<file path="src/rtl/alu_seq_pkg.sv">
// rtl/alu_seq_pkg.sv - shared opcodes, FSM states and sizing constants for alu_seq_arbiter
package alu_seq_pkg;
  localparam int OPW         = 4;
  localparam int EXEC_CYCLES = 4;
  localparam int CNTW        = $clog2(EXEC_CYCLES);

  typedef enum logic [2:0] {
    OP_ADD = 3'b000,
    OP_SUB = 3'b001,
    OP_MUL = 3'b010,
    OP_DIV = 3'b011
  } op_e;

  typedef enum logic [1:0] {
    IDLE = 2'd0,
    EXEC = 2'd1,
    RESP = 2'd2
  } state_e;
endpackage

</file>
<file path="src/rtl/alu_seq_rr_arb.sv">
// rtl/alu_seq_rr_arb.sv - 2-way round-robin grant; pointer remembers the last winner
module alu_seq_rr_arb (
  input  logic clk,
  input  logic rst,
  input  logic en,
  input  logic valid0,
  input  logic valid1,
  output logic grant0,
  output logic grant1
);
  // last_q = 1 means req1 won last, so req0 takes the next tie
  logic last_q;

  always_comb begin
    grant0 = en && valid0 && (!valid1 || last_q);
    grant1 = en && valid1 && (!valid0 || !last_q);
  end

  always_ff @(posedge clk) begin
    if (rst) begin
      last_q <= 1'b1;
    end else if (grant0 || grant1) begin
      last_q <= grant1;
    end
  end
endmodule

</file>
<file path="src/rtl/alu_seq_arbiter.sv">
// rtl/alu_seq_arbiter.sv - two-requester iterative ALU; define ALU_SEQ_DIV_EN to build the divider
module alu_seq_arbiter
  import alu_seq_pkg::*;
#(
  parameter int W = OPW
) (
  input  logic           clk,
  input  logic           rst,
  input  logic           req0_valid,
  input  logic           req1_valid,
  output logic           req0_ready,
  output logic           req1_ready,
  input  logic [2:0]     req0_op,
  input  logic [2:0]     req1_op,
  input  logic [W-1:0]   req0_a,
  input  logic [W-1:0]   req0_b,
  input  logic [W-1:0]   req1_a,
  input  logic [W-1:0]   req1_b,
  input  logic           req0_cin,
  input  logic           req1_cin,
  output logic           rsp_valid,
  input  logic           rsp_ready,
  output logic           rsp_id,
  output logic [2*W-1:0] rsp_result,
  output logic           rsp_flag
);
  state_e state, state_nxt;

  logic grant0, grant1, accept;
  logic [2:0] op_q;
  logic [W-1:0] a_q, b_q;
  logic cin_q, id_q;
  logic [CNTW-1:0] cnt_q;

  logic [2*W-1:0] acc_q, mcand_q, acc_nxt;
  logic [W-1:0] mult_q;

  logic is_multi, exec_done;
  logic [W:0] sum, diff;
  logic [2*W-1:0] res_nxt;
  logic flag_nxt;

`ifdef ALU_SEQ_DIV_EN
  logic [W-1:0] rem_q, quo_q, rem_nxt, quo_nxt;
  logic [W:0] div_sh, div_tr;
`endif

  alu_seq_rr_arb u_arb (
    .clk    (clk),
    .rst    (rst),
    .en     (state == IDLE && !rst),
    .valid0 (req0_valid),
    .valid1 (req1_valid),
    .grant0 (grant0),
    .grant1 (grant1)
  );

  assign accept = grant0 || grant1;

  always_comb begin
    is_multi = (op_q == OP_MUL);
`ifdef ALU_SEQ_DIV_EN
    is_multi = is_multi || (op_q == OP_DIV && b_q != '0);
`endif
    exec_done = !is_multi || (cnt_q == CNTW'(EXEC_CYCLES - 1));
  end

  always_ff @(posedge clk) begin
    if (rst) begin
      state <= IDLE;
    end else begin
      state <= state_nxt;
    end
  end

  always_comb begin
    state_nxt = state;
    case (state)
      IDLE:    if (accept) state_nxt = EXEC;
      EXEC:    if (exec_done) state_nxt = RESP;
      RESP:    if (rsp_ready) state_nxt = IDLE;
      default: state_nxt = IDLE;
    endcase
  end

  always_comb begin
    req0_ready = grant0;
    req1_ready = grant1;
    rsp_valid  = (state == RESP);
  end

  // Shift-add multiply: one multiplier bit per EXEC cycle, LSB first
  always_comb begin
    acc_nxt = mult_q[0] ? acc_q + mcand_q : acc_q;
  end

`ifdef ALU_SEQ_DIV_EN
  // Restoring divide: dividend bits enter MSB first, remainder stays below b
  always_comb begin
    div_sh  = {rem_q, quo_q[W-1]};
    div_tr  = div_sh - {1'b0, b_q};
    rem_nxt = div_tr[W] ? div_sh[W-1:0] : div_tr[W-1:0];
    quo_nxt = {quo_q[W-2:0], ~div_tr[W]};
  end
`endif

  always_comb begin
    sum      = (W+1)'(a_q) + (W+1)'(b_q) + (W+1)'(cin_q);
    diff     = (W+1)'(a_q) - (W+1)'(b_q) - (W+1)'(cin_q);
    res_nxt  = '0;
    flag_nxt = 1'b0;
    case (op_q)
      OP_ADD: begin
        res_nxt[W-1:0] = sum[W-1:0];
        flag_nxt       = sum[W];
      end
      OP_SUB: begin
        res_nxt[W-1:0] = diff[W-1:0];
        flag_nxt       = diff[W];
      end
      OP_MUL: res_nxt = acc_nxt;
`ifdef ALU_SEQ_DIV_EN
      OP_DIV: begin
        if (b_q == '0) begin
          res_nxt  = {a_q, {W{1'b1}}};
          flag_nxt = 1'b1;
        end else begin
          res_nxt = {rem_nxt, quo_nxt};
        end
      end
`endif
      default: flag_nxt = 1'b1;
    endcase
  end

  always_ff @(posedge clk) begin
    if (rst) begin
      op_q       <= '0;
      a_q        <= '0;
      b_q        <= '0;
      cin_q      <= 1'b0;
      id_q       <= 1'b0;
      cnt_q      <= '0;
      acc_q      <= '0;
      mcand_q    <= '0;
      mult_q     <= '0;
      rsp_result <= '0;
      rsp_flag   <= 1'b0;
      rsp_id     <= 1'b0;
`ifdef ALU_SEQ_DIV_EN
      rem_q      <= '0;
      quo_q      <= '0;
`endif
    end else if (accept) begin
      op_q    <= grant1 ? req1_op : req0_op;
      a_q     <= grant1 ? req1_a : req0_a;
      b_q     <= grant1 ? req1_b : req0_b;
      cin_q   <= grant1 ? req1_cin : req0_cin;
      id_q    <= grant1;
      cnt_q   <= '0;
      acc_q   <= '0;
      mcand_q <= (2*W)'(grant1 ? req1_a : req0_a);
      mult_q  <= grant1 ? req1_b : req0_b;
`ifdef ALU_SEQ_DIV_EN
      rem_q   <= '0;
      quo_q   <= grant1 ? req1_a : req0_a;
`endif
    end else if (state == EXEC) begin
      cnt_q   <= cnt_q + 1'b1;
      acc_q   <= acc_nxt;
      mcand_q <= mcand_q << 1;
      mult_q  <= mult_q >> 1;
`ifdef ALU_SEQ_DIV_EN
      rem_q   <= rem_nxt;
      quo_q   <= quo_nxt;
`endif
      if (exec_done) begin
        rsp_result <= res_nxt;
        rsp_flag   <= flag_nxt;
        rsp_id     <= id_q;
      end
    end
  end
endmodule

</file>
<file path="config.mk">
export PLATFORM = asap7
export DESIGN_NAME = alu_seq_arbiter
export DESIGN_NICKNAME = d
export VERILOG_FILES = /design/src/rtl/alu_seq_pkg.sv /design/src/rtl/alu_seq_rr_arb.sv /design/src/rtl/alu_seq_arbiter.sv
export SDC_FILE = /design/constraint.sdc
export NUM_CORES = 1
export LEC_CHECK = 0
export ABC_AREA = 1
export BUFFER_PORTS_ARGS = -buffer_cell BUFx3_ASAP7_75t_R
export CAP_MARGIN = 0
export CORE_MARGIN = 1.2
export CORE_UTILIZATION = 33
export CORNER = TC
export CTS_CLUSTER_DIAMETER = 25
export CTS_CLUSTER_SIZE = 28
export DETAILED_ROUTE_END_ITERATION = 10
export PLACE_DENSITY = 0.51
export SLEW_MARGIN = 20
export SYNTH_ARGS = -nofsm -noshare
export SYNTH_HDL_FRONTEND = slang
export SYNTH_SLANG_ARGS = --single-unit
</file>
<file path="constraint.sdc">
# times in ps, capacitances in fF
create_clock -name clk -period 470 [get_ports clk]
set_input_delay 94 -clock clk [delete_from_list [all_inputs] [get_ports clk]]
set_output_delay 94 -clock clk [all_outputs]
set_load 5 [all_outputs]
</file>
==> flow_summary.json, run 1 <==
{
  "status": "completed",
  "drive_gt1_share_pct": 31.63,
  "post_cts_resized": 0,
  "dieWidth_um": 13.91,
  "max_slew.worst_pin.slew_ps": 117.6,
  "clk_path_buf_depth": 2,
  "p_clk_share_pct": 27.3,
  "synth_top_cell_by_area": "DFFHQNx1",
  "hold_class": "in -> reg",
  "numPortBuffers": 41,
  "num_vias": 2890,
  "cts_buffers": 5,
  "power.density_nw_per_um2": 6837,
  "instances_no_fill": 476,
  "final_common_cell": "INVx1",
  "grt_max_degree": 21,
  "switching_power_mw": 0.1072,
  "postSynthAreaPerCell_um2": 0.1225,
  "cts.sink_count": 48,
  "combPwrFrac_pct": 28.9,
  "fp-row-count": 42,
  "finalCritPeriodShare_pct": 87.45,
  "switching_share_pct": 31.60,
  "finalHoldViolCount": 0,
  "io_pins": 42,
  "syn_inst": 357,
  "ys_warn_count": 1,
  "wl_m4_um": 54,
  "grt_use_m4_pct": 2.493,
  "final_cell_mix": "54 x INVx1, 48 x DFFHQNx1, 43 x BUFx3",
  "clk_pin_slew_worst_paths_ps": 29,
  "m2_usage_pct": 14.00,
  "critPathSlowestCell": "DFFHQNx1",
  "coreArea_um2": 129.8,
  "cap_violations": 0,
  "synth_top_cell_area_share_pct": 32.00,
  "postCtsSetupRepairBufs": 0,
  "drc": 0,
  "cts_hold_buf": 0,
  "syn-num-nets": 392,
  "grt.busiest_layer": "M2",
  "crit_path_end_kind": "output port",
  "start_kind": "register",
  "finalWirelength_um": 883,
  "wl_m2_um": 403,
  "vdd_drop_max_v": 0.002624,
  "path_cells": "AND3x1, NAND2x2, INVx2, BUFx3",
  "m3_length_um": 401,
  "grt_usage_pct": 5.880,
  "grt_util_m3_pct": 10.61,
  "pwr-share-seq_pct": 43.8,
  "cts_tree": "built",
  "finalSetupViolCount": 0,
  "cp.required_ps": 376,
  "synthTopCellsByArea": "DFFHQNx1 32%, AO21x1 7.0%, NOR2x1 7.0%",
  "power.internal_mw": 0.2319,
  "ys_types": 32,
  "wl_per_cell_um": 1.855,
  "start_util_pct": 33.69,
  "die_h_um": 13.91,
  "cp.arrival_ps": 317,
  "skew_ps": 5.487,
  "drt_first_pass_iters": 3,
  "yosys_register_bits": 48,
  "n_antenna_cell": 0,
  "vias_per_cell": 6.071,
  "first_iter_violations": 85,
  "setup-tns-final_ps": 0,
  "fin_nets": 426,
  "rsz0062_at_grt": "false",
  "grt_overflow": 0,
  "htree_num_levels": 2,
  "synth_area_um2": 43.74,
  "worstSetupPathType": "reg -> out",
  "grt_pass1_vias": 2740,
  "worst_path_largest_cell_delay_ps": 75,
  "final_max_slew_viol_count": 0,
  "dp_hpwl_um": 701.1,
  "synthToLayoutAreaGrowth_pct": 13.40,
  "cts-root-buf": "BUFx4",
  "place.gp.congestion": 0.5222,
  "clkLatencyLatePin_ps": 62,
  "drtAntennaViolNets": 0,
  "min_period_ps": 411.0,
  "path_max_fanout": 15,
  "grt_pass1_wl_um": 1409,
  "fmax_mhz": 2433,
  "maxSlewHeadroom_pct": 63.27,
  "seq_area_frac_synth_pct": 32.00,
  "p_leak_nw": 43.15,
  "design.die.area_um2": 193.5,
  "dp_cells": 468
}
## synthesized netlist by cell type, drive strengths merged
| master | number |
|---|---|
| DFFHQN | 48 |
| AOI22 | 1 |
| AOI21 | 23 |
| MAJ | 1 |
| OR3 | 5 |
| AO32 | 3 |
| NOR2 | 38 |
| OA211 | 10 |
| BUF | 16 |
| NAND2 | 30 |
| AND3 | 5 |
| OAI22 | 1 |
| AO21 | 43 |
| FA | 6 |
| AO22 | 1 |
| AND2 | 12 |
| OA21 | 20 |
| AOI221 | 7 |
| OAI21 | 14 |
| XNOR2 | 7 |
| XOR2 | 4 |
| NAND3 | 2 |
| NOR3 | 1 |
| INV | 59 |
## state kept, by name, summed over array words and instances (netlist names)
signal,count
mult_q,4
rsp_flag,1
acc_q,8
mcand_q,8
rsp_id,1
a_q,4
op_q,3
u_arb.last_q,1
rsp_result,8
cin_q,1
b_q,4
state,2
id_q,1
cnt_q,2
## power by group through the flow
| stage | registers (mW) | clock network [mW] | logic, mW |
|---|---|---|---|
| floorplan | 0.149 | 0 | 0.0895 |
| global placement | 0.154 | 0 | 0.0984 |
| detailed placement | 0.154 | 0 | 0.0988 |
| CTS | 0.149 | 0.0943 | 0.0990 |
| global route | 0.149 | 0.0981 | 0.103 |
| finish | 0.149 | 0.0926 | 0.0979 |
## cell families (layout without fill, tap and decap cells)
| group | Yosys count | count (layout) | share of synthesized area [%] |
|---|---|---|---|
| fa+ha+maj | 7 | 7 | 3.100 |
| xor+xnor | 11 | 11 | 4.033 |
| buf+inv | 75 | 110 | 9.700 |
| simple gates | 93 | 93 | 20.07 |
| flops | 48 | 48 | 32.00 |
| compound gates | 123 | 123 | 31.10 |
## path summary, 6_finish.rpt
kind	startpoint	end	slack [ps]	depth (start not counted)
setup / recovery	state[1]	req1_ready	59	4
setup reg to reg	b_q[0]	rsp_result[3]	112	9
hold reg to reg	rsp_flag	rsp_flag	61	1
hold / removal	req0_a[2]	a_q[2]	58	3
## cell type report
class                   instances  area (um2)
clock buffers                   7       1.152
repair buffers                 43       3.762
clock inverters                 1     0.07290
multi-input cells             234       25.50
well taps                      84       2.449
inverters                      59       2.668
fillers                       650       80.22
flip-flops and latches         48       14.00
## stage by stage
stage	instance area [um2]	hold slack, ps	utilization (%)	setup WS [ps]	power, mW
floorplan	43.74	58.01	-	124.1	0.2387
global placement	48.38	61.53	37.26	73.62	0.2524
detailed placement	48.38	61.34	37.26	66.57	0.2528
CTS	49.60	55.86	38.21	54.14	0.3420
global route	49.60	55.92	38.21	39.87	0.3509
finish	49.60	57.52	38.21	59.01	0.3391
## worst max-delay path: cells and delay by family, from the launching register on
family,cells,cell delay [ps]
simple gates,2,109
buf+inv,2,70
flops,1,75
## layer usage
layer | up-vias | part of all wire [%]
M7 | - | 0
M6 | 0 | 0
M5 | 0 | 2.7
M4 | 21 | 6.1
M3 | 95 | 45
M2 | 1554 | 46
M1 | 1220 | -
Note: power is estimated with default switching activity, not from simulation.
==> run 2: changes to the inputs <==
Settings changed: PLACE_DENSITY 0.51 to 0.63, REMOVE_ABC_BUFFERS from default to 1, TNS_END_PERCENT from default to 1.
==> run 2 against run 1 <==
Net effect: critical path depth unchanged; sequential power about the same; non-clock buffer count stayed put; maximum frequency down 1.3%; hold slack better by 2.7 ps; sequential cell count did not move; die area is the same; critical endpoint unchanged; largest power group unchanged.
==> flow_summary.json, run 2 (same netlist as run 1, synthesis figures left out) <==
{
  "final_cell_mix": "54 x INVx1, 48 x DFFHQNx1, 43 x BUFx3",
  "path_max_fanout": 15,
  "grt_max_degree": 21,
  "status": "completed",
  "grt_pass1_vias": 2911,
  "cts_tree": "built",
  "dp_hpwl_um": 679.6,
  "cts_buffers": 5,
  "clkLatencyLatePin_ps": 58,
  "post_cts_resized": 0,
  "htree_num_levels": 2,
  "finalSetupViolCount": 0,
  "first_iter_violations": 54,
  "hold-path-cell-count": 3,
  "drive_gt1_share_pct": 31.63,
  "wl_m2_um": 378,
  "finalCritPeriodShare_pct": 88.58,
  "p_leak_nw": 42.32,
  "m3_length_um": 390,
  "dieWidth_um": 13.91,
  "grt_usage_pct": 5.503,
  "clk_path_buf_depth": 2,
  "reg2reg_to": "rsp_result[3]",
  "finalHoldViolCount": 0,
  "fmax_mhz": 2402,
  "cp.required_ps": 376,
  "min_period_ps": 416.3,
  "drt_first_pass_iters": 4,
  "final_max_slew_viol_count": 0,
  "min_from": "req0_b[2]",
  "num_vias": 2985,
  "max_slew.worst_pin.slew_ps": 98.62,
  "layout_setup_ws_ps": 53.69,
  "grt_overflow": 0,
  "switching_share_pct": 33.14,
  "start_kind": "register",
  "worstReg2RegStart": "b_q[0]",
  "die_h_um": 13.91,
  "cts-root-buf": "BUFx4",
  "pwr-share-seq_pct": 47.5,
  "worstSetupPathType": "reg -> out",
  "synthToLayoutAreaGrowth_pct": 12.37,
  "io_pins": 42,
  "cts_hold_buf": 0,
  "vias_per_cell": 6.271,
  "cts.sink_count": 48,
  "wl_m4_um": 57,
  "dp_slack_ps": 68.63,
  "reg.largest.list": "acc_q x8, mcand_q x8, rsp_result x8",
  "cap_violations": 0,
  "design.die.area_um2": 193.5,
  "numPortBuffers": 41,
  "cp.arrival_ps": 322,
  "crit_path_end_kind": "output port",
  "power.internal_mw": 0.2092,
  "coreArea_um2": 129.8,
  "vdd_drop_max_v": 0.001535,
  "reg2reg_depth": 9,
  "maxSlewHeadroom_pct": 69.18,
  "fp-row-count": 42,
  "min_to": "b_q[2]",
  "rsz0062_at_grt": "false",
  "p_clk_share_pct": 21.1,
  "final_common_cell": "INVx1",
  "power.density_nw_per_um2": 6366,
  "switching_power_mw": 0.1037,
  "start_util_pct": 33.69,
  "n_antenna_cell": 0,
  "hold_class": "in -> reg",
  "fin_nets": 426,
  "startpoint": "state[1]",
  "clk_pin_slew_worst_paths_ps": 27,
  "postCtsSetupRepairBufs": 0,
  "place.gp.congestion": 0.5516,
  "grt_pass1_wl_um": 1379,
  "drc": 0,
  "wl_per_cell_um": 1.773,
  "drtAntennaViolNets": 0,
  "setup-tns-final_ps": 0,
  "skew_ps": 3.566,
  "combPwrFrac_pct": 31.4,
  "r2r_slack_ps": 111,
  "finalWirelength_um": 844
}
## run 2: cell count changes in the layout (fill, tap and decap cells not counted)
cell | before | now
INVx3 | 2 | 1
BUFx2 | 0 | 2
BUFx10 | 1 | 0
BUFx24 | 1 | 0
BUFx4f | 0 | 1
## run 2: worst max-delay path, stage by stage (launching register included)
cell and delay, ps:
DFFHQNx1 79, AND3x1 55, NAND2x2 53, INVx2 36, BUFx3 35
## run 2: worst max path at each step
| stage | to | slack [ps] |
|---|---|---|
| 6_report | req1_ready | 54 |
| 5_1_grt | req1_ready | 40 |
| 4_1_cts | req1_ready | 55 |
| 3_5_place_dp | mcand_q[6] | 69 |
| 3_3_place_gp | mcand_q[5] | 76 |
| 2_1_floorplan | rsp_result[3] | 124 |
## run 2: area by class of cell
type | instances | area, um2
Sequential cell | 48 | 14.00
Inverter | 59 | 2.668
Clock buffer | 8 | 0.7727
Fill cell | 633 | 80.67
Tap cell | 84 | 2.449
Multi-Input combinational cell | 234 | 25.50
Timing Repair Buffer | 43 | 3.762
## run 2: metal layers
layer	up-vias	part of all wire [%]	global-route usage [%]
M1	1220	-	-
M2	1609	45	13.19
M3	134	46	10.56
M4	22	6.8	1.819
M5	0	2.1	1.218
M6	0	0	0
M7	-	0	0
## run 2: power by group through the flow
stage | combinational (mW) | sequential [mW] | clock (mW)
2_1_floorplan | 0.0797 | 0.152 | 0
3_3_place_gp | 0.0975 | 0.154 | 0
3_5_place_dp | 0.0982 | 0.154 | 0
4_1_cts | 0.0985 | 0.149 | 0.0665
5_1_grt | 0.103 | 0.150 | 0.0706
6_report | 0.0981 | 0.149 | 0.0662
## run 2: through the flow
stage / hold slack, ps / utilization (%) / power [mW] / area, um2 / instances
floorplan: 57.74 / - / 0.2318 / 42.17 / 341
global placement: 61.48 / 37.26 / 0.2513 / 48.38 / 468
detailed placement: 60.83 / 37.26 / 0.2521 / 48.38 / 468
CTS: 59.73 / 37.86 / 0.3137 / 49.15 / 476
global route: 58.66 / 37.86 / 0.3235 / 49.15 / 476
finish: 60.26 / 37.86 / 0.3129 / 49.15 / 476
==> run 3: changes to the inputs <==
==> constraint.sdc (replaced) <==
# times in ps, capacitances in fF
create_clock -name clk -period 470 [get_ports clk]
set_input_delay 23.5 -clock clk [delete_from_list [all_inputs] [get_ports clk]]
set_output_delay 23.5 -clock clk [all_outputs]
set_load 5 [all_outputs]
==> run 3 against run 2 <==
Net effect: setup slack gained 20 ps; combinational power rose by 1%; core utilization up 0.52 points; highest routed layer unchanged; clock skew increased by 0.33 ps; sequential share of layout area fell by 0.38 points; largest power group unchanged; hold slack got worse by 54 ps; wire length down 1.9%; clock power decreased by 3%; first-iteration DRC count fell by 3.7%; design area rose by 1.4%; non-clock buffer count up 10.
==> flow_summary.json, run 3 (same netlist as run 1, synthesis figures left out) <==
{
  "status": "completed",
  "reg.largest.list": "acc_q x8, mcand_q x8, rsp_result x8",
  "cts_buffers": 5,
  "maxSlewHeadroom_pct": 69.26,
  "regArea_um2": 14.00,
  "vias_per_cell": 6.235,
  "finalSetupViolCount": 0,
  "cp.required_ps": 513,
  "final_common_cell": "INVx1",
  "setup-tns-final_ps": 0,
  "fin_nets": 436,
  "start_util_pct": 33.69,
  "wl_per_cell_um": 1.707,
  "drtAntennaViolNets": 0,
  "clk_pin_slew_worst_paths_ps": 27,
  "cts.sink_count": 48,
  "rsz0062_at_grt": "false",
  "die_h_um": 13.91,
  "m3_length_um": 385,
  "path_max_fanout": 19,
  "n_fill_cell": 630,
  "finalCritPeriodShare_pct": 84.27,
  "cts_hold_buf": 11,
  "clkLatencyLatePin_ps": 58,
  "skew_ps": 3.893,
  "fp-row-count": 42,
  "cts_tree": "built",
  "dp_cells": 466,
  "hold_class": "in -> reg",
  "coreArea_um2": 129.8,
  "max_slew.worst_pin.slew_ps": 98.36,
  "wl_m2_um": 372,
  "fmax_mhz": 2525,
  "io_pins": 42,
  "layout_setup_ws_ps": 73.92,
  "power.density_nw_per_um2": 6268,
  "synthToLayoutAreaGrowth_pct": 13.90,
  "final_max_slew_viol_count": 0,
  "n_antenna_cell": 0,
  "wl_m4_um": 53,
  "instances_no_fill": 485,
  "clk_path_buf_depth": 2,
  "drive_gt1_share_pct": 33.17,
  "drc": 0,
  "final_cell_mix": "54 x INVx1, 48 x DFFHQNx1, 41 x BUFx3",
  "crit_path_end_kind": "register",
  "cap_violations": 0,
  "design.die.area_um2": 193.5,
  "p_leak_nw": 43.08,
  "min_period_ps": 396.1,
  "cts-root-buf": "BUFx4",
  "dp_slack_ps": 85.85,
  "r2r_slack_ps": 74,
  "grt_pass1_vias": 2922,
  "worstSetupPathType": "reg -> reg",
  "dp_hpwl_um": 675.6,
  "finalWirelength_um": 828,
  "grt_max_degree": 21,
  "first_iter_violations": 52,
  "num_vias": 3024,
  "drt_first_pass_iters": 3,
  "multi_input_area_um2": 25.50,
  "postCtsSetupRepairBufs": 0,
  "grt_overflow": 0,
  "finalHoldViolCount": 0,
  "cp.arrival_ps": 439,
  "numPortBuffers": 41,
  "grt_pass1_wl_um": 1357,
  "dieWidth_um": 13.91,
  "post_cts_resized": 0,
  "start_kind": "register",
  "htree_num_levels": 2,
  "place.gp.congestion": 0.5245,
  "grt_usage_pct": 5.357,
  "vdd_drop_max_v": 0.001724
}
[run 3: worst max-delay path: stages (launching register included)]
cell	delay, ps
DFFHQNx1	75
INVx1	27
NOR2x2	42
INVx1	65
NOR2x1	49
INVx1	62
AOI221x1	32
AOI221x1	20
[run 3: path summary, 6_finish.rpt]
kind | startpoint | endpoint | depth (start not counted)
worst min register to register | mult_q[2] | mult_q[2] | 1
worst min-delay path | req0_a[0] | mcand_q[0] | 3
worst max register to register | state[1] | rsp_flag | 7
worst max-delay path | state[1] | rsp_flag | 7
[run 3: cell type report]
class | count | area share [%]
multi-input cells | 234 | 51.19
flip-flops and latches | 48 | 28.09
repair buffers | 53 | 8.955
inverters | 59 | 5.356
well taps | 84 | 4.917
clock buffers | 7 | 1.493
[run 3: stage by stage]
stage | total power [mW] | utilization (%) | hold slack, ps | instance area, um2
after floorplan | 0.2318 | - | 18.21 | 42.17
after global placement | 0.2506 | 37.13 | 55.80 | 48.20
after detailed placement | 0.2513 | 37.13 | 55.87 | 48.20
after CTS | 0.3134 | 38.32 | 0.2556 | 49.75
after global routing | 0.3230 | 38.38 | 3.975 | 49.82
final | 0.3123 | 38.38 | 6.094 | 49.82
[run 3: power breakdown]
group,internal (mW),switching [mW]
combinational,0.0467,0.0526
sequential,0.136,0.0123
clock,0.0272,0.0374
[run 3: metal layers]
metal / vias up / global-route usage, % / share of wire, %
M5: 0 / 1.154 / 1.9
M7: - / 0 / 0
M3: 139 / 10.36 / 46
M1: 1239 / - / -
M2: 1623 / 12.85 / 45
M6: 0 / 0 / 0
M4: 23 / 1.696 / 6.4
